Note: the PDK is modified. The flow below ran on IHP SG13G2 with a modified .lib file, in which the cells' delays, pin capacitances and power were randomly rescaled. The results are therefore not those of the original IHP SG13G2. The other PDK files (.lef, .gds, wire RC) are unchanged.

===== config.mk =====
export PLATFORM = ihp-sg13g2
export DESIGN_NAME = fifo_ctrl
export DESIGN_NICKNAME = d
export VERILOG_FILES = /design/src/rtl/fifo_pkg.sv /design/src/rtl/fifo_ctrl.sv
export SDC_FILE = /design/constraint.sdc
export NUM_CORES = 1
export LEC_CHECK = 0
export ABC_CLOCK_PERIOD_IN_PS = 6420
export BUFFER_PORTS_ARGS = -buffer_cell sg13g2_buf_2
export CORE_MARGIN = 35
export CORE_UTILIZATION = 60
export DETAILED_ROUTE_END_ITERATION = 6
export LIB_FILES = /design/modified/sg13g2_stdcell_typ_1p20V_25C.lib
export PLACE_DENSITY = 0.94
export SYNTH_ARGS = -nofsm -noshare
export SYNTH_HDL_FRONTEND = slang
export SYNTH_SLANG_ARGS = --single-unit

===== constraint.sdc =====
create_clock -name clk -period 6.42 [get_ports clk]
set_clock_uncertainty 0.2 [all_clocks]
set_input_delay 0.963 -clock clk [delete_from_list [all_inputs] [get_ports clk]]
set_output_delay 0.963 -clock clk [all_outputs]
set_load 0.01 [all_outputs]

===== src/rtl/fifo_pkg.sv =====
// Shared sizing helpers and defaults for the FIFO pointer/flag controller.
package fifo_pkg;

  localparam int unsigned DEF_W          = 8;
  localparam int unsigned AEMPTY_DEFAULT = 2;

  function automatic int unsigned depth_of(input int unsigned w);
    return 32'd1 << w;
  endfunction

  function automatic int unsigned afull_default(input int unsigned w);
    return (32'd1 << w) - 32'd2;
  endfunction

  function automatic int unsigned count_width(input int unsigned w);
    return w + 32'd1;
  endfunction

endpackage


===== src/rtl/fifo_ctrl.sv =====
// Pointer/count/flag controller for a dual-port buffer with a registered read port,
// presenting the head word first-word-fall-through via a lookahead read address.
module fifo_ctrl
  import fifo_pkg::*;
#(
  parameter int unsigned DATA_BUFFER_LENGTH_WIDTH = DEF_W,
  parameter int unsigned AFULL_THRESH             = afull_default(DATA_BUFFER_LENGTH_WIDTH),
  parameter int unsigned AEMPTY_THRESH            = AEMPTY_DEFAULT
) (
  input  logic                                clk,
  input  logic                                reset,
  input  logic                                wr_req,
  input  logic                                rd_req,
  input  logic                                flush,
  input  logic                                clr_err,
  output logic [DATA_BUFFER_LENGTH_WIDTH-1:0] wraddress,
  output logic [DATA_BUFFER_LENGTH_WIDTH-1:0] rdaddress,
  output logic                                wren,
  output logic                                full,
  output logic                                empty,
  output logic                                almost_full,
  output logic                                almost_empty,
  output logic [DATA_BUFFER_LENGTH_WIDTH:0]   count,
  output logic                                overflow,
  output logic                                underflow
);

  localparam int unsigned W  = DATA_BUFFER_LENGTH_WIDTH;
  localparam int unsigned CW = count_width(W);
  localparam logic [CW-1:0] DEPTH_C = CW'(depth_of(W));
  localparam logic [CW-1:0] AF_C    = CW'(AFULL_THRESH);
  localparam logic [CW-1:0] AE_C    = CW'(AEMPTY_THRESH);

  logic [W-1:0]  wr_ptr_q, wr_ptr_d, rd_ptr_q, rd_ptr_d;
  logic [CW-1:0] count_q, count_d;
  logic          stale_q, stale_d;
  logic          af_q, ae_q;
  logic          ovf_q, ovf_d, unf_q, unf_d;
  logic          wr_fire, rd_fire;

  assign full    = (count_q == DEPTH_C);
  // A word written to the address being read this edge is not visible on q until
  // one cycle later, so it is hidden behind empty for that cycle.
  assign empty   = (count_q == '0) | stale_q;
  assign wr_fire = wr_req & ~full & ~flush & ~reset;
  assign rd_fire = rd_req & ~empty;

  assign wren      = wr_fire;
  assign wraddress = wr_ptr_q;
  assign rdaddress = rd_fire ? rd_ptr_q + W'(1) : rd_ptr_q;

  always_comb begin
    wr_ptr_d = wr_ptr_q + (wr_fire ? W'(1) : W'(0));
    rd_ptr_d = rd_ptr_q + (rd_fire ? W'(1) : W'(0));
    count_d  = count_q;
    case ({wr_fire, rd_fire})
      2'b10:   count_d = count_q + CW'(1);
      2'b01:   count_d = count_q - CW'(1);
      default: count_d = count_q;
    endcase
    stale_d = wr_fire & (wr_ptr_q == rdaddress);
    if (flush) begin
      wr_ptr_d = '0;
      rd_ptr_d = '0;
      count_d  = '0;
      stale_d  = 1'b0;
    end
    // A fresh error in the clearing cycle keeps the flag set.
    ovf_d = (ovf_q & ~clr_err) | (wr_req & full);
    unf_d = (unf_q & ~clr_err) | (rd_req & empty);
  end

  always_ff @(posedge clk or posedge reset) begin
    if (reset) begin
      wr_ptr_q <= '0;
      rd_ptr_q <= '0;
      count_q  <= '0;
      stale_q  <= 1'b0;
      af_q     <= 1'b0;
      ae_q     <= 1'b1;
      ovf_q    <= 1'b0;
      unf_q    <= 1'b0;
    end else begin
      wr_ptr_q <= wr_ptr_d;
      rd_ptr_q <= rd_ptr_d;
      count_q  <= count_d;
      stale_q  <= stale_d;
      af_q     <= (count_d >= AF_C);
      ae_q     <= (count_d <= AE_C);
      ovf_q    <= ovf_d;
      unf_q    <= unf_d;
    end
  end

  assign count        = count_q;
  assign almost_full  = af_q;
  assign almost_empty = ae_q;
  assign overflow     = ovf_q;
  assign underflow    = unf_q;

endmodule


===== ihp-sg13g2_excerpts/config.mk =====
# Excerpt of ihp-sg13g2/config.mk
# The design's config.mk overrides what is set with ?=.
export DONT_USE_CELLS += \
sg13g2_lgcp_1 \
sg13g2_sighold \
sg13g2_slgcp_1 \
sg13g2_dfrbp_2
export IO_PLACER_V ?= Metal2
export IO_PLACER_H ?= Metal3
export MIN_ROUTING_LAYER    ?= Metal2
export MAX_ROUTING_LAYER    ?= Metal5

===== ihp-sg13g2_excerpts/tech.lef =====
# Excerpt of ihp-sg13g2/lef/sg13g2_tech.lef
LAYER Metal1
  TYPE ROUTING ;
  DIRECTION HORIZONTAL ;
  PITCH 0.42 ;
  WIDTH 0.16 ;
END Metal1
LAYER Metal2
  TYPE ROUTING ;
  DIRECTION VERTICAL ;
  PITCH 0.48 ;
  WIDTH 0.20 ;
END Metal2
LAYER Metal3
  TYPE ROUTING ;
  DIRECTION HORIZONTAL ;
  PITCH 0.42 ;
  WIDTH 0.20 ;
END Metal3
LAYER Metal4
  TYPE ROUTING ;
  DIRECTION VERTICAL ;
  PITCH 0.48 ;
  WIDTH 0.20 ;
END Metal4
LAYER Metal5
  TYPE ROUTING ;
  DIRECTION HORIZONTAL ;
  PITCH 0.42 ;
  WIDTH 0.20 ;
END Metal5
# Excerpt of ihp-sg13g2/lef/sg13g2_stdcell.lef
SITE CoreSite
  CLASS CORE ;
  SIZE 0.48 BY 3.78 ;
END CoreSite

===== ihp-sg13g2_excerpts/setRC.tcl =====
# Excerpt of ihp-sg13g2/setRC.tcl
# kohm/um and pF/um, for estimates until the routed wires are extracted.
set_layer_rc -layer Metal2 -resistance 2.53519E-03 -capacitance 1.69121E-04
set_layer_rc -layer Metal3 -resistance 1.54329E-03 -capacitance 1.82832E-04
set_layer_rc -layer Metal4 -resistance 6.31424E-04 -capacitance 1.66454E-04
set_layer_rc -layer Metal5 -resistance 6.84051E-04 -capacitance 8.57431E-05
set_wire_rc -signal -resistance 2.07259E-03 -capacitance 1.73072E-04
set_wire_rc -clock -resistance 2.48603E-03 -capacitance 1.44812E-04

===== ihp-sg13g2_excerpts/modified/cells.lib =====
/* Modified .lib (not the original IHP SG13G2 values) */
/* An excerpt, not the whole library; the values are the modified ones that the flow read. It holds,
   for a selection of cell families, the type with the most total area after synthesis of the first
   run. Some cells of the worst setup path after synthesis of the first run are included. Delay
   tables are given for some arcs of that path, cut to the rows and columns near its slews and
   loads. Further tables are examples, with their first few index points only. Everything else is
   left out. */
/* /design/modified/sg13g2_stdcell_typ_1p20V_25C.lib (modified) */
library (sg13g2_stdcell_typ_1p20V_25C) {
  delay_model : table_lookup;
  capacitive_load_unit (1,pf);
  leakage_power_unit : "1pW";
  time_unit : "1ns";
  voltage_unit : "1V";
  nom_voltage : 1.2;
  power_lut_template (POWER_7x7ds1) {
    variable_1 : input_transition_time;
    variable_2 : total_output_net_capacitance;
  }
  lu_table_template (TIMING_DELAY_7x7ds1) {
    variable_1 : input_net_transition;
    variable_2 : total_output_net_capacitance;
  }
  power_lut_template (passive_POWER_7x1ds1) {
    variable_1 : input_transition_time;
  }
  cell (sg13g2_a22oi_1) {
    area : 10.8486;
    cell_leakage_power : 205.52;
    pin (Y) {
      direction : "output";
      function : "!((A1*A2)+(B1*B2))";
      max_capacitance : 0.3;
      timing () {
        related_pin : "A1";
        timing_sense : negative_unate;
        timing_type : combinational;
        cell_rise (TIMING_DELAY_7x7ds1) {
          index_1 ("0.0186, 0.0966");
          index_2 ("0.001, 0.0234, 0.039");
          values ( \
            "0.0519123, 0.178128, 0.264711", \
            "0.0787469, 0.210102, 0.297043" \
          );
        }
      }
    }
    pin (A1) {
      direction : "input";
      capacitance : 0.00347604;
      rise_capacitance : 0.00345024;
      fall_capacitance : 0.00350185;
    }
    pin (A2) {
      direction : "input";
      capacitance : 0.00346717;
      rise_capacitance : 0.00352471;
      fall_capacitance : 0.00340965;
    }
    pin (B1) {
      direction : "input";
      capacitance : 0.00340241;
      rise_capacitance : 0.00355606;
      fall_capacitance : 0.00324878;
    }
    pin (B2) {
      direction : "input";
      capacitance : 0.00337724;
      rise_capacitance : 0.00344824;
      fall_capacitance : 0.00330624;
    }
  }
  cell (sg13g2_and2_1) {
    area : 9.072;
    cell_leakage_power : 244.946;
    pin (X) {
      direction : "output";
      function : "(A*B)";
      max_capacitance : 0.3;
      timing () {
        related_pin : "A";
        timing_sense : positive_unate;
        timing_type : combinational;
        cell_rise (TIMING_DELAY_7x7ds1) {
          index_1 ("0.0186, 0.0966");
          index_2 ("0.001, 0.0234, 0.039");
          values ( \
            "0.051712, 0.105364, 0.139452", \
            "0.07682, 0.131231, 0.16526" \
          );
        }
      }
    }
    pin (A) {
      direction : "input";
      capacitance : 0.00305107;
      rise_capacitance : 0.00305324;
      fall_capacitance : 0.00304889;
    }
    pin (B) {
      direction : "input";
      capacitance : 0.00304334;
      rise_capacitance : 0.0031074;
      fall_capacitance : 0.00297929;
    }
  }
  cell (sg13g2_buf_1) {
    area : 7.2576;
    cell_leakage_power : 107.007;
    pin (X) {
      direction : "output";
      function : "A";
      max_capacitance : 0.3;
      timing () {
        related_pin : "A";
        timing_sense : positive_unate;
        timing_type : combinational;
        cell_rise (TIMING_DELAY_7x7ds1) {
          index_1 ("0.0186, 0.0966");
          index_2 ("0.001, 0.0234");
          values ( \
            "0.0352876, 0.0818736", \
            "0.0589118, 0.105952" \
          );
        }
      }
    }
    pin (A) {
      direction : "input";
      capacitance : 0.00271607;
      rise_capacitance : 0.00275128;
      fall_capacitance : 0.00268086;
    }
  }
  cell (sg13g2_dfrbpq_1) {
    area : 48.9888;
    cell_leakage_power : 423.728;
    pin (Q) {
      direction : "output";
      function : "IQ";
      max_capacitance : 0.3;
      timing () {
        related_pin : "CLK";
        timing_sense : non_unate;
        timing_type : rising_edge;
        cell_rise (TIMING_DELAY_7x7ds1) {
          index_1 ("0.0186, 0.0966, 0.174");
          index_2 ("0.001, 0.0234");
          values ( \
            "0.110982, 0.157305", \
            "0.137657, 0.184388", \
            "0.155882, 0.202527" \
          );
        }
      }
    }
    pin (CLK) {
      direction : "input";
      capacitance : 0.00285277;
      rise_capacitance : 0.00305843;
      fall_capacitance : 0.00261283;
      internal_power () {
        rise_power (passive_POWER_7x1ds1) {
          index_1 ("0.0186, 0.0966");
          values ( \
            "0.0153551, 0.0148181" \
          );
        }
      }
    }
    pin (D) {
      direction : "input";
      capacitance : 0.00146221;
      rise_capacitance : 0.00145182;
      fall_capacitance : 0.00147261;
    }
    pin (RESET_B) {
      direction : "input";
      capacitance : 0.00523926;
      rise_capacitance : 0.00524949;
      fall_capacitance : 0.00523073;
    }
    ff (IQ,IQN) {
      clear : "RESET_B'";
      clocked_on : "CLK";
      next_state : "D";
    }
  }
  cell (sg13g2_inv_1) {
    area : 5.4432;
    cell_leakage_power : 71.1936;
    pin (Y) {
      direction : "output";
      function : "!(A)";
      max_capacitance : 0.3;
      timing () {
        related_pin : "A";
        timing_sense : negative_unate;
        timing_type : combinational;
        cell_fall (TIMING_DELAY_7x7ds1) {
          index_1 ("0.0186, 0.0966, 0.174");
          index_2 ("0.001, 0.0234, 0.039");
          values ( \
            "0.0216733, 0.0786415, 0.116203", \
            "0.0432558, 0.128457, 0.169475", \
            "0.0549434, 0.165566, 0.213827" \
          );
        }
      }
    }
    pin (A) {
      direction : "input";
      capacitance : 0.00341227;
      rise_capacitance : 0.00347385;
      fall_capacitance : 0.00335069;
    }
  }
  cell (sg13g2_mux2_1) {
    area : 18.144;
    cell_leakage_power : 386.752;
    pin (X) {
      direction : "output";
      function : "(!S*A0)+(S*A1)";
      max_capacitance : 0.3;
      timing () {
        related_pin : "A0";
        timing_sense : positive_unate;
        timing_type : combinational;
        cell_rise (TIMING_DELAY_7x7ds1) {
          index_1 ("0.0186, 0.0966, 0.174");
          index_2 ("0.001, 0.0234, 0.039");
          values ( \
            "0.0598771, 0.1134, 0.147043", \
            "0.0867929, 0.140568, 0.174284", \
            "0.105109, 0.159561, 0.193385" \
          );
        }
      }
    }
    pin (A0) {
      direction : "input";
      capacitance : 0.00314202;
      rise_capacitance : 0.00319;
      fall_capacitance : 0.00309403;
    }
    pin (A1) {
      direction : "input";
      capacitance : 0.00325961;
      rise_capacitance : 0.0033074;
      fall_capacitance : 0.00321182;
    }
    pin (S) {
      direction : "input";
      capacitance : 0.00570685;
      rise_capacitance : 0.00575915;
      fall_capacitance : 0.00565455;
    }
  }
  cell (sg13g2_nand2_1) {
    area : 7.2576;
    cell_leakage_power : 65.8089;
    pin (Y) {
      direction : "output";
      function : "!(A*B)";
      max_capacitance : 0.3;
    }
    pin (A) {
      direction : "input";
      capacitance : 0.00303023;
      rise_capacitance : 0.00307402;
      fall_capacitance : 0.00298643;
    }
    pin (B) {
      direction : "input";
      capacitance : 0.00312703;
      rise_capacitance : 0.00325083;
      fall_capacitance : 0.00300321;
    }
  }
  cell (sg13g2_nand2b_1) {
    area : 9.072;
    pin (Y) {
      direction : "output";
      function : "!(!A_N*B)";
      max_capacitance : 0.3;
      timing () {
        related_pin : "B";
        timing_sense : negative_unate;
        timing_type : combinational;
        cell_fall (TIMING_DELAY_7x7ds1) {
          index_1 ("0.0186, 0.0966, 0.174");
          index_2 ("0.0234, 0.039");
          values ( \
            "0.131181, 0.194497", \
            "0.166286, 0.230519", \
            "0.196843, 0.264276" \
          );
        }
      }
    }
    pin (A_N) {
      direction : "input";
      capacitance : 0.00235429;
      rise_capacitance : 0.00238571;
      fall_capacitance : 0.00232287;
    }
    pin (B) {
      direction : "input";
      capacitance : 0.00317664;
      rise_capacitance : 0.0033009;
      fall_capacitance : 0.00305239;
    }
  }
  cell (sg13g2_nand4_1) {
    area : 10.8864;
    pin (Y) {
      direction : "output";
      function : "!(A*B*C*D)";
      max_capacitance : 0.3;
      timing () {
        related_pin : "D";
        timing_sense : negative_unate;
        timing_type : combinational;
        cell_fall (TIMING_DELAY_7x7ds1) {
          index_1 ("0.0966, 0.174, 0.3294, 0.6408");
          index_2 ("0.001, 0.0234");
          values ( \
            "0.107706, 0.287085", \
            "0.125235, 0.310302", \
            "0.150965, 0.350475", \
            "0.185758, 0.418153" \
          );
        }
      }
    }
    pin (A) {
      direction : "input";
      capacitance : 0.00301458;
      rise_capacitance : 0.00304759;
      fall_capacitance : 0.00298156;
    }
    pin (B) {
      direction : "input";
      capacitance : 0.00316086;
      rise_capacitance : 0.00326233;
      fall_capacitance : 0.00305937;
    }
    pin (C) {
      direction : "input";
      capacitance : 0.00318052;
      rise_capacitance : 0.00329534;
      fall_capacitance : 0.00306571;
    }
    pin (D) {
      direction : "input";
      capacitance : 0.00314931;
      rise_capacitance : 0.00327733;
      fall_capacitance : 0.00302129;
    }
  }
  cell (sg13g2_nor2_1) {
    area : 7.2576;
    cell_leakage_power : 127.702;
    pin (Y) {
      direction : "output";
      function : "!(A+B)";
      max_capacitance : 0.3;
      internal_power () {
        related_pin : "B";
        rise_power (POWER_7x7ds1) {
          index_1 ("0.0186, 0.0966");
          index_2 ("0.001, 0.0234, 0.039");
          values ( \
            "0.00281261, 0.00333868, 0.00334184", \
            "0.00270757, 0.00301975, 0.00306447" \
          );
        }
      }
    }
    pin (A) {
      direction : "input";
      capacitance : 0.00316231;
      rise_capacitance : 0.00313267;
      fall_capacitance : 0.00319195;
    }
    pin (B) {
      direction : "input";
      capacitance : 0.00303582;
      rise_capacitance : 0.00311248;
      fall_capacitance : 0.00295915;
    }
  }
  cell (sg13g2_nor3_1) {
    area : 9.072;
    pin (Y) {
      direction : "output";
      function : "!(A+B+C)";
      max_capacitance : 0.3;
      timing () {
        related_pin : "A";
        timing_sense : negative_unate;
        timing_type : combinational;
        cell_rise (TIMING_DELAY_7x7ds1) {
          index_1 ("0.0186, 0.0966, 0.174");
          index_2 ("0.001, 0.0234, 0.039");
          values ( \
            "0.0967259, 0.347259, 0.519299", \
            "0.128948, 0.38176, 0.55434", \
            "0.148517, 0.409101, 0.58195" \
          );
        }
      }
    }
    pin (A) {
      direction : "input";
      capacitance : 0.00313142;
      rise_capacitance : 0.00308894;
      fall_capacitance : 0.00317389;
    }
    pin (B) {
      direction : "input";
      capacitance : 0.00314315;
      rise_capacitance : 0.00313316;
      fall_capacitance : 0.00315316;
    }
    pin (C) {
      direction : "input";
      capacitance : 0.00301471;
      rise_capacitance : 0.00309523;
      fall_capacitance : 0.00293419;
    }
  }
  cell (sg13g2_o21ai_1) {
    area : 9.072;
    cell_leakage_power : 149.435;
    pin (Y) {
      direction : "output";
      function : "!((A1+A2)*B1)";
      max_capacitance : 0.3;
      timing () {
        related_pin : "A1";
        timing_sense : negative_unate;
        timing_type : combinational;
        cell_rise (TIMING_DELAY_7x7ds1) {
          index_1 ("0.0186, 0.0966, 0.174");
          index_2 ("0.001, 0.0234, 0.039");
          values ( \
            "0.051468, 0.172193, 0.254858", \
            "0.0734182, 0.197145, 0.280027", \
            "0.0876907, 0.218499, 0.301685" \
          );
        }
      }
    }
    pin (A1) {
      direction : "input";
      capacitance : 0.00397843;
      rise_capacitance : 0.00408773;
      fall_capacitance : 0.00386913;
    }
    pin (A2) {
      direction : "input";
      capacitance : 0.00394191;
      rise_capacitance : 0.0041625;
      fall_capacitance : 0.00372132;
    }
    pin (B1) {
      direction : "input";
      capacitance : 0.00378736;
      rise_capacitance : 0.00389355;
      fall_capacitance : 0.00368118;
    }
  }
  cell (sg13g2_or4_1) {
    area : 14.5152;
    cell_leakage_power : 111.698;
    pin (X) {
      direction : "output";
      function : "(A+B+C+D)";
      max_capacitance : 0.3;
      timing () {
        related_pin : "A";
        timing_sense : positive_unate;
        timing_type : combinational;
        cell_rise (TIMING_DELAY_7x7ds1) {
          index_1 ("0.0186, 0.0966, 0.174");
          index_2 ("0.001, 0.0234, 0.039");
          values ( \
            "0.079709, 0.161885, 0.214024", \
            "0.130543, 0.212539, 0.264695", \
            "0.165671, 0.249124, 0.30109" \
          );
        }
      }
    }
    pin (A) {
      direction : "input";
      capacitance : 0.00235494;
      rise_capacitance : 0.00236693;
      fall_capacitance : 0.00234296;
    }
    pin (B) {
      direction : "input";
      capacitance : 0.00227241;
      rise_capacitance : 0.00230435;
      fall_capacitance : 0.00224047;
    }
    pin (C) {
      direction : "input";
      capacitance : 0.00224259;
      rise_capacitance : 0.00228899;
      fall_capacitance : 0.00219621;
    }
    pin (D) {
      direction : "input";
      capacitance : 0.00216788;
      rise_capacitance : 0.00226278;
      fall_capacitance : 0.00207299;
    }
  }
  cell (sg13g2_xnor2_1) {
    area : 14.5152;
    cell_leakage_power : 284.36;
    pin (Y) {
      direction : "output";
      function : "!(A^B)";
      max_capacitance : 0.3;
      internal_power () {
        related_pin : "B";
        rise_power (POWER_7x7ds1) {
          index_1 ("0.0186, 0.0966");
          index_2 ("0.001, 0.0234");
          values ( \
            "0.012807, 0.0127538", \
            "0.0122641, 0.0125179" \
          );
        }
      }
    }
    pin (A) {
      direction : "input";
      capacitance : 0.00584666;
      rise_capacitance : 0.00588118;
      fall_capacitance : 0.00581214;
    }
    pin (B) {
      direction : "input";
      capacitance : 0.00529184;
      rise_capacitance : 0.00531399;
      fall_capacitance : 0.00526969;
    }
  }
  cell (sg13g2_xor2_1) {
    area : 14.5152;
    pin (X) {
      direction : "output";
      function : "(A^B)";
      max_capacitance : 0.3;
      timing () {
        related_pin : "B";
        timing_sense : non_unate;
        timing_type : combinational;
        cell_rise (TIMING_DELAY_7x7ds1) {
          index_1 ("0.0966, 0.174, 0.3294");
          index_2 ("0.001, 0.0234");
          values ( \
            "0.0782424, 0.219604", \
            "0.0936012, 0.247291", \
            "0.112314, 0.296231" \
          );
        }
      }
    }
    pin (A) {
      direction : "input";
      capacitance : 0.00597508;
      rise_capacitance : 0.0060462;
      fall_capacitance : 0.00590396;
    }
    pin (B) {
      direction : "input";
      capacitance : 0.00534103;
      rise_capacitance : 0.00542544;
      fall_capacitance : 0.00525663;
    }
  }
}

The following results are with the modified .lib, not the original.
======== The excerpt's cells in the synthesized netlist of the first run ========
instances and area
  cell type         number  area of all instances (um^2)
  dfrbpq_1          30      1469.7
  xnor2_1           17      246.8
  nor2_1            31      225.0
  mux2_1            9       163.3
  and2_1            16      145.2
  xor2_1            7       101.6
  nand2_1           13      94.3
  a22oi_1           7       75.9
  inv_1             13      70.8
  nand4_1           6       65.3
  nor3_1            7       63.5
  o21ai_1           6       54.4
  nand2b_1          4       36.3
  or4_1             2       29.0
  buf_1             3       21.8
  other types (16)  40      497.1
  total             211     3360.0

======== Cell delays on the worst setup path before layout of the first run ========
No wires, ideal clock.
start of the path
  kind .................................... input to output
  input arrival ........................... 0.9630 ns
arcs
  cell type  pins    edges         slew at the input (ns)  load capacitance (pF)  arc delay (ns)  arrival at the output (ns)
  nand2b_1   B to Y  rise to fall  0.0000                  0.0248                 0.1286          1.0916
  nor3_1     A to Y  fall to rise  0.1501                  0.0098                 0.2437          1.3353
  nand4_1    D to Y  rise to fall  0.2083                  0.0053                 0.1667          1.5020
  xor2_1     B to X  fall to rise  0.1046                  0.0119                 0.1492          1.6512
  inv_1      A to Y  rise to fall  0.1282                  0.0100                 0.0864          1.7377
end of the path
  arrival ................................. 1.7377 ns
  required time ........................... 5.2570 ns
  slack ................................... 3.5193 ns

The following results are with the modified .lib, not the original.
==> metrics.txt, run 1 <==
run status=finished, final reports clean; max_cap viols=0; Worst setup SP type=input port; worst setup margin=3.252 ns; CP required=between 5 and 6 ns; max-fanout violation count=0; Post-DRT Antenna Nets=0; Pins Over Slew Limit=0; CP Data Arrival Time=2.01 ns; commonest non-fill, non-tap cell in the layout=buf_2; Remaining Overflow, GRT=0; RSZ-0062 raised after global routing=no; Port Buf Inserts=37; Routed WL=7276 um; worst hold path type=reg2reg; setup bufs post-CTS=0; Tmin final=3.168 ns; CP endpoint kind=output port; initial antenna violation count=0; share of cells above drive strength 1=0.2164; clock sinks=30; core area=5343 um^2; Synthesized Nets=about 220; Syn Inst Count=211; Root Driver=buf_4; vias after detailed routing=about 1,700; fmax=315.6 MHz; Hold Buf Count CTS=0; most frequent cells in the layout=buf_2 (39), nor2_1 (31), dfrbpq_1 (30); Final Util=0.7314; cts bufs inserted=9; Mapped Area=~3400 um^2; IO Count=38; slowest CP cell=nor3_1; H-tree levels=3; sequential share of the synthesized area=0.4374; Synth cell types=31; CTS resizes=0; final worst-path cycle share=0.4935; Initial Util=0.6289; Die Span Y=144.8 um; # fillers=241; Rel. slew slack=0.8346; Setup CP Type=in2out; HPWL after DPL=just under 6000 um; first-pass GRT wire length=between 10,000 and 15,000 um; Synth-to-Final Area Change=16.31%; pin count of the biggest net entering global routing=9; final hold violations=0; routability cong.=0.5037; Setup WS pre-CTS=3.263 ns; DRT iter0 DRCs=between 100 and 150; DRC=0; Antenna Cells=0; most numerous cell on the critical path=buf_2; Ys Warns=1; delay of the slowest critical-path stage=0.32 ns; vias per cell=about 6.3; final net count=approximately 270; clk buf depth=2; Power Density=approximately 200 nW/um^2; Tap Cells=0; Worst-Skew Late Latency=0.15 ns; CP Max Fanout=8; VDD IR max=~0.0012 V; Reg area=~1500 um^2; Syn Area/Cell=15.93 um^2; Total GRT Usage=0.04553; vias in the first global route=1,602; WL/cell=27.15 um; # rows=19; first drt pass iteration count=4; R2R Setup Slk=4.34 ns; worst-margin pin slew=just over 0.4 ns; Setup TNS=0 ns; Die Area=20,980 um^2; crit path cell chain=buf_2, nand2b_1, nor3_1, nand4_1, xor2_1, inv_1, buf_2; Pleak=0.1485 uW; footprint of the multi-input gates=1782 um^2; Clock transition at path regs=0.02 ns; register bit count reported by yosys=30; die width=approximately 140 um; CTS tree=built; final setup vio count=0
==> stage by stage <==
step                      hold slack [ns]  instance area [um^2]  power, uW  cells
after floorplan                   0.06249                  3360      589.3    211
after global placement            0.05902                  3759      657.0    257
after detailed placement          0.07653                  3759      663.3    257
after CTS                         0.08144                  3908      788.7    268
after global routing              0.09595                  3908      816.0    268
final                             0.08082                  3908      786.9    268
==> final cells by class <==
| cell class | count | share of cell area |
|---|---|---|
| clock buffer | 11 | 0.03807 |
| sequential | 30 | 0.3760 |
| inverter | 14 | 0.01996 |
| timing repair buffer | 50 | 0.1100 |
| multi-input combinational | 163 | 0.4559 |
==> path summary, 6_finish.rpt <==
kind                                endpoint          from  depth (start not counted)
worst min register to register  wraddress[7]  wraddress[7]                          2
worst max register to register       stale_q      count[6]                          7
min in group asynchronous           count[0]         reset                          2
worst min-delay path            wraddress[7]  wraddress[7]                          2
worst max-delay path            rdaddress[7]        rd_req                          7
max in group asynchronous        rd_ptr_q[1]         reset                          4
==> cell families (layout without fill, tap and decap cells) <==
logic type	Yosys count	in the layout	synth area share
DFF	30	30	0.4374
AOI/OAI and AO/OA	23	23	0.07282
xor gates and xnor gates	24	24	0.1037
muxes	9	9	0.04860
and+or+nand+nor	107	107	0.3051
buffers and inverters	18	75	0.03240
==> worst max-delay path: cells and delay by family <==
kind,cells,cell delay (ns)
buffers and inverters,3,0.17
AND/OR/NAND/NOR,3,0.70
XOR/XNOR,1,0.17
==> routing by layer <==
metal,routed length (um),part of all wire,track usage,up-vias
Metal5,0,0,0,-
Metal4,238,0.033,0,0
Metal3,3189,0.44,0.07054,58
Metal2,3848,0.53,0.1164,776
Metal1,-,-,-,863
==> cells in the mapped netlist <==
library cell / count / area share
nand3_1: 5 / 0.013
o21ai_1: 6 / 0.016
and2_1: 16 / 0.043
and4_1: 3 / 0.013
a221oi_1: 2 / 0.0086
xnor2_1: 17 / 0.073
a21oi_1: 5 / 0.013
and3_2: 1 / 0.0038
nor2_1: 31 / 0.067
buf_1: 3 / 0.0065
or4_1: 2 / 0.0086
buf_2: 1 / 0.0027
or2_1: 1 / 0.0027
nand4_1: 6 / 0.019
inv_1: 13 / 0.021
nor4_1: 2 / 0.0065
nand3b_1: 2 / 0.0076
a21o_1: 2 / 0.0076
nor4_2: 5 / 0.032
xor2_1: 7 / 0.030
inv_2: 1 / 0.0022
a22oi_1: 7 / 0.023
nand2b_1: 4 / 0.011
dfrbpq_1: 30 / 0.44
nand2_1: 13 / 0.028
nor3_1: 7 / 0.019
nor2b_1: 6 / 0.016
or3_1: 1 / 0.0038
mux2_1: 9 / 0.049
nor3_2: 2 / 0.0097
a21oi_2: 1 / 0.0043
==> registers in the layout, indices dropped and copies added, names as in the netlist <==
name,count
count,9
almost_full,1
stale_q,1
underflow,1
almost_empty,1
overflow,1
wraddress,8
rd_ptr_q,8
==> power by group <==
| part | total (uW) | internal, uW | switching, uW |
|---|---|---|---|
| Clock | 125 | 76.8 | 47.8 |
| Sequential | 421 | 406 | 15.4 |
| Combinational | 241 | 113 | 129 |
| Total | 787 | 595 | 192 |
Note: power is estimated with default switching activity, not from simulation.
==> inputs of run 2 (changes only) <==
--- a/config.mk
+++ b/config.mk
@@ -5,13 +5,14 @@
 export SDC_FILE = /design/constraint.sdc
 export NUM_CORES = 1
 export LEC_CHECK = 0
-export ABC_CLOCK_PERIOD_IN_PS = 6420
+export ABC_AREA = 1
+export ABC_CLOCK_PERIOD_IN_PS = 3000
 export BUFFER_PORTS_ARGS = -buffer_cell sg13g2_buf_2
 export CORE_MARGIN = 35
-export CORE_UTILIZATION = 60
+export CORE_UTILIZATION = 56
 export DETAILED_ROUTE_END_ITERATION = 6
 export LIB_FILES = /design/modified/sg13g2_stdcell_typ_1p20V_25C.lib
-export PLACE_DENSITY = 0.94
+export PLACE_DENSITY = 0.89
 export SYNTH_ARGS = -nofsm -noshare
 export SYNTH_HDL_FRONTEND = slang
 export SYNTH_SLANG_ARGS = --single-unit
==> constraint.sdc (replaced) <==
create_clock -name clk -period 3 [get_ports clk]
set_clock_uncertainty 0.2 [all_clocks]
set_input_delay 0.45 -clock clk [delete_from_list [all_inputs] [get_ports clk]]
set_output_delay 0.45 -clock clk [all_outputs]
set_load 0.01 [all_outputs]
The following results are with the modified .lib, not the original.
==> run 2 against run 1 <==
  * First-iteration DRC count decreased by 5.1%
  * Synthesized cell count increased by 22%
  * Critical path depth increased by 7
  * Die area increased by 4.7%
  * Final cell count increased by 15%
  * Wire length decreased by 3.2%
  * Via count increased by 6.5%
  * Setup slack got worse by 2.8 ns
  * Flip-flop and latch count unchanged
  * Total power increased to 2.6 times the previous value
  * Count of clock-buffer cells in the layout unchanged
  * Largest cell class unchanged
==> metrics.txt, run 2 <==
CP Max Fanout=6; delay of the slowest critical-path stage=0.18 ns; top-area cell type share of the netlist area=0.4295; Area contributors post-synth=dfrbpq_1 (43%), nand2_1 (11%), o21ai_1 (6.1%), inv_1 (5.6%), nand3_1 (5.6%); pin count of the biggest net entering global routing=9; core area=about 5600 um^2; register bit count reported by yosys=30; non-filler cells in the finished layout=309; max_cap viols=0; initial antenna violation count=0; Setup CP Type=reg2out; DRC=0; max-fanout violation count=0; crit path cell chain=nor2_1, and2_1, nand3_1, and3_1, nand2_1, nor2b_1, nand2_1, nor2b_1, nand2_1, nor2_1, nand2_1, xor2_1, inv_1, buf_2; Metal3 wire len=3238 um; count leader, synth=nand2_1; Die Area=21,950 um^2; Routed WL=7045 um; cell depth of the worst setup path=14; Synth-to-Final Area Change=14.26%; cts bufs inserted=9; Antenna Cells=0; Initial Util=0.6127; Ys Warns=1; most frequent cells in the layout=nand2_1 (51), buf_2 (39), inv_1 (35); Power Density=~520 nW/um^2; DRT Metal2 WL=3545 um; CP endpoint kind=output port; Tap Cells=0; Syn Area/Cell=13.32 um^2; area leader, netlist=dfrbpq_1; Synthesized Nets=263; most numerous cell on the critical path=nand2_1; Syn Inst Count=around 260; DRT iter0 DRCs=112; # rows=19; Die Span Y=148.2 um; final worst-path cycle share=0.8609; Total GRT Usage=0.04493; vias in the first global route=1,761; Post-DRT Antenna Nets=0; setup bufs post-CTS=0; FF-to-FF path depth=15; RSZ-0062 raised after global routing=no; CTS tree=built; Metal4 Routed Length=261 um; CP required=2.35 ns; commonest non-fill, non-tap cell in the layout=nand2_1; Main synth FF type=dfrbpq_1; VDD IR max=roughly 0.0085 V; slowest CP cell=dfrbpq_1; H-tree levels=3; Clock transition at path regs=about 0.030 ns; Rel. slew slack=0.8619; fmax=387.2 MHz; worst-margin pin slew=0.3463 ns; Root Driver=buf_4; IO Count=38; CTS resizes=0; final net count=315; Pins Over Slew Limit=0; Worst-Skew Late Latency=0.16 ns; top cell family by delay on the critical path=simple AND/OR/NAND/NOR gates; CP Data Arrival Time=1.93 ns; Mapped Area=roughly 3400 um^2; # fillers=284; share of cells above drive strength 1=0.1942; Setup TNS=0 ns; footprint of the multi-input gates=1696 um^2; sequential share of the synthesized area=0.4295; worst hold path type=reg2reg; run status=finished, final reports clean; vias per cell=5.848; final setup vio count=0; Port Buf Inserts=37; first drt pass iteration count=4; Remaining Overflow, GRT=0; clock sinks=30; Reg area=1470 um^2; Worst setup SP type=register; Placed Cells=298; HPWL after DPL=between 5000 and 6000 um; WL/cell=22.80 um; Tmin final=2.583 ns; hold depth=2; routability cong.=just over 0.5; Critical path buffers and inverters=2; die width=148.2 um; clk buf depth=2; final hold violations=0; Pleak=0.1599 uW; Synth cell types=24; Post-synth top cells=nand2_1 (51), inv_1 (35), dfrbpq_1 (30); first-pass GRT wire length=between 10,000 and 15,000 um; vias after detailed routing=1,807; max reg flops=9; Hold Buf Count CTS=0
## run 2: layout make-up
type                    instances  area share
clock buffers                  11     0.03805
multi-input cells             187      0.4339
repair buffers                 45      0.1007
flip-flops and latches         30      0.3759
inverters                      36     0.05151
## run 2: cells by family (layout without fill, tap and decap cells)
family	Yosys count	count (layout)	share of synthesized area
simple gates	135	135	0.3282
buf+inv	40	92	0.07476
compound gates	35	35	0.09544
flops	30	30	0.4295
xor+xnor	17	17	0.07211
## run 2: metal layers
metal | vias to the layer above | GRT usage | share of wire
Metal1 | 933 | - | -
Metal4 | 0 | 0 | 0.037
Metal2 | 820 | 0.1090 | 0.50
Metal3 | 54 | 0.07417 | 0.46
Metal5 | - | 0 | 0
## run 2: path summary, 6_finish.rpt
kind | startpoint | to | slack (ns)
worst min register to register | overflow | overflow | 0.03
worst min-delay path | overflow | overflow | 0.03
max in group asynchronous | reset | count[3] | 1.93
worst max register to register | count[0] | almost_empty | 0.72
min in group asynchronous | reset | stale_q | 0.34
worst max-delay path | count[0] | rdaddress[7] | 0.42
## run 2: worst reg2reg max path, stage delays in order (launching register included)
cell	delay (ns)
dfrbpq_1	0.18
nor2_1	0.08
and2_1	0.08
nand3_1	0.07
nand3_1	0.31
nor2_2	0.35
xnor2_1	0.27
inv_1	0.07
nand2_1	0.06
nand3_1	0.08
nand3_1	0.08
nand2_1	0.07
nor2_1	0.10
nand2_1	0.07
nor2_1	0.08
nand2_1	0.05
## run 2: report_power, final
part	internal, uW	switching (uW)
Combinational	317	475
Sequential	930	57.1
Clock	164	96.6
Total	1410	629
## run 2: through the flow
stage | total power [uW] | worst slack, ns | cell area (um^2) | util | hold WS [ns]
floorplan | 1559 | 0.9016 | 3422 | - | 0.01799
global placement | 1769 | 0.6570 | 3761 | 0.6735 | 0.01719
detailed placement | 1780 | 0.5623 | 3761 | 0.6735 | 0.01782
CTS | 2044 | 0.4136 | 3910 | 0.7001 | 0.02407
global route | 2159 | 0.2172 | 3910 | 0.7001 | 0.05058
finish | 2040 | 0.4174 | 3910 | 0.7001 | 0.02642
==> inputs of run 3 (changes only) <==
--- a/config.mk
+++ b/config.mk
@@ -5,12 +5,12 @@
 export SDC_FILE = /design/constraint.sdc
 export NUM_CORES = 1
 export LEC_CHECK = 0
-export ABC_AREA = 1
 export ABC_CLOCK_PERIOD_IN_PS = 3000
 export BUFFER_PORTS_ARGS = -buffer_cell sg13g2_buf_2
 export CORE_MARGIN = 35
 export CORE_UTILIZATION = 56
 export DETAILED_ROUTE_END_ITERATION = 6
+export GPL_TIMING_DRIVEN = 0
 export LIB_FILES = /design/modified/sg13g2_stdcell_typ_1p20V_25C.lib
 export PLACE_DENSITY = 0.89
 export SYNTH_ARGS = -nofsm -noshare
The following results are with the modified .lib, not the original.
==> run 3 against run 2 <==
  * Maximum frequency rose by 21%
  * Flip-flop and latch count did not move
  * Critical endpoint unchanged
  * Via count fell by 7.8%
  * Utilization rose by 1.1 points
  * Worst hold slack improved by 0.049 ns
  * Largest power group unchanged
  * First-iteration DRC count fell by 5.4%
  * Sequential share of layout area fell by 0.35 points
==> metrics.txt, run 3 (same netlist as run 1, synthesis figures left out) <==
non-filler cells in the finished layout=between 200 and 300; Root Driver=buf_4; worst hold path type=reg2reg; Clock transition at path regs=0.02 ns; Synth-to-Final Area Change=17.44%; Placed Cells=262; die width=147.5 um; IO Count=38; max_cap viols=0; share of cells above drive strength 1=0.2161; DRT Metal2 WL=3572 um; Post-DRT Antenna Nets=0; most frequent cells in the layout=buf_2 (40), nor2_1 (31), dfrbpq_1 (30); Hold Buf Count CTS=0; Initial Util=0.6054; CP Max Fanout=8; Metal3 wire len=3209 um; Port Buf Inserts=37; Remaining Overflow, GRT=0; final instance area=between 3000 and 4000 um^2; Area after DPL=3798 um^2; HPWL after DPL=between 5000 and 6000 um; setup bufs post-CTS=0; fmax=467.2 MHz; CP endpoint kind=output port; worst setup margin=0.8598 ns; Total GRT Usage=0.04376; Pleak=between 0.15 and 0.2 uW; Worst-Skew Late Latency=around 0.15 ns; sw frac=0.2373; VDD IR max=0.003312 V; H-tree levels=3; cts bufs inserted=9; max-fanout violation count=0; # fillers=254; Comb power frac=0.311; Routed WL=6984 um; first drt pass iteration count=4; routability cong.=0.5092; Clk pwr share=0.154; first-pass GRT wire length=10,690 um; final hold violations=0; pin count of the biggest net entering global routing=9; Metal4 Routed Length=202 um; Seq pwr share=0.535; vias per cell=approximately 6.1; Rel. slew slack=0.8368; vias after detailed routing=~1,700; crit path cell chain=buf_2, nand2b_1, nor3_1, nand4_1, xor2_1, inv_1, buf_2; Antenna Cells=0; most numerous cell on the critical path=buf_2; Switch Pwr=399.5 uW; Setup WS pre-CTS=0.8740 ns; Die Area=~22,000 um^2; Die Span Y=147.5 um; final setup vio count=0; Internal Power=1284 uW; WL/cell=25.58 um; delay of the slowest critical-path stage=~0.32 ns; initial antenna violation count=0; top cell family by delay on the critical path=simple AND/OR/NAND/NOR gates; worst-margin pin slew=0.4093 ns; Tmin final=2.140 ns; clk buf depth=2; final worst-path cycle share=0.7134; slowest CP cell=nor3_1; CP required=between 2 and 2.5 ns; Power Density=426.7 nW/um^2; DRC=0; Pins Over Slew Limit=0; core area=about 5600 um^2; RSZ-0062 raised after global routing=no; commonest non-fill, non-tap cell in the layout=buf_2; Tap Cells=0; Setup TNS=0 ns; run status=finished, final reports clean; CTS resizes=0; max reg flops=9; DRT iter0 DRCs=106; Worst setup SP type=input port; final net count=279; CTS tree=built; Setup CP Type=in2out; vias in the first global route=1,676; CP Data Arrival Time=1.49 ns; clock sinks=30; Critical path buffers and inverters=3; # rows=19
[run 3: layout make-up]
cell class              instances  area (um^2)  share of cell area
multi-input cells             163         1782              0.4515
inverters                      14        78.02             0.01977
flip-flops and latches         30         1470              0.3724
plain buffers                   4        30.84            0.007816
repair buffers                 51        437.3              0.1108
clock buffers                  11        148.8             0.03770
[run 3: worst paths after layout]
kind	start	end	slack (ns)	depth (start not counted)
max in group asynchronous	reset	overflow	1.97	5
worst max register to register	count[4]	almost_full	1.03	8
worst min register to register	overflow	overflow	0.08	2
worst max-delay path	rd_req	rdaddress[7]	0.86	7
min in group asynchronous	reset	wraddress[6]	0.45	4
worst min-delay path	overflow	overflow	0.08	2
[run 3: per-layer routing]
layer	GRT usage	vias to the layer above	part of all wire
Metal1	-	876	-
Metal2	0.1040	744	0.51
Metal3	0.07398	46	0.46
Metal4	0	0	0.029
Metal5	0	-	0
[run 3: power groups by stage]
| stage | combinational (uW) | clock (uW) | sequential [uW] |
|---|---|---|---|
| after floorplan | 338 | 0 | 923 |
| after global placement | 480 | 0 | 922 |
| after detailed placement | 525 | 0 | 906 |
| after CTS | 527 | 264 | 901 |
| after global routing | 569 | 279 | 905 |
| final | 524 | 259 | 901 |
[run 3: worst reg2reg max path, stage by stage (launching register included)]
cell and delay (ns):
dfrbpq_1 0.13, buf_1 0.10, nor4_2 0.39, a221oi_1 0.21, or2_1 0.24, a22oi_1 0.14
xnor2_1 0.18, nand4_1 0.19, o21ai_1 0.09
[run 3: stage by stage]
| step | utilization | hold slack (ns) | power (uW) |
|---|---|---|---|
| detailed placement | 0.6842 | 0.07498 | 1431 |
| global route | 0.7110 | 0.09420 | 1754 |
| CTS | 0.7110 | 0.08086 | 1692 |
| global placement | 0.6659 | 0.05798 | 1402 |
| floorplan | - | 0.06249 | 1261 |
| finish | 0.7110 | 0.07545 | 1684 |
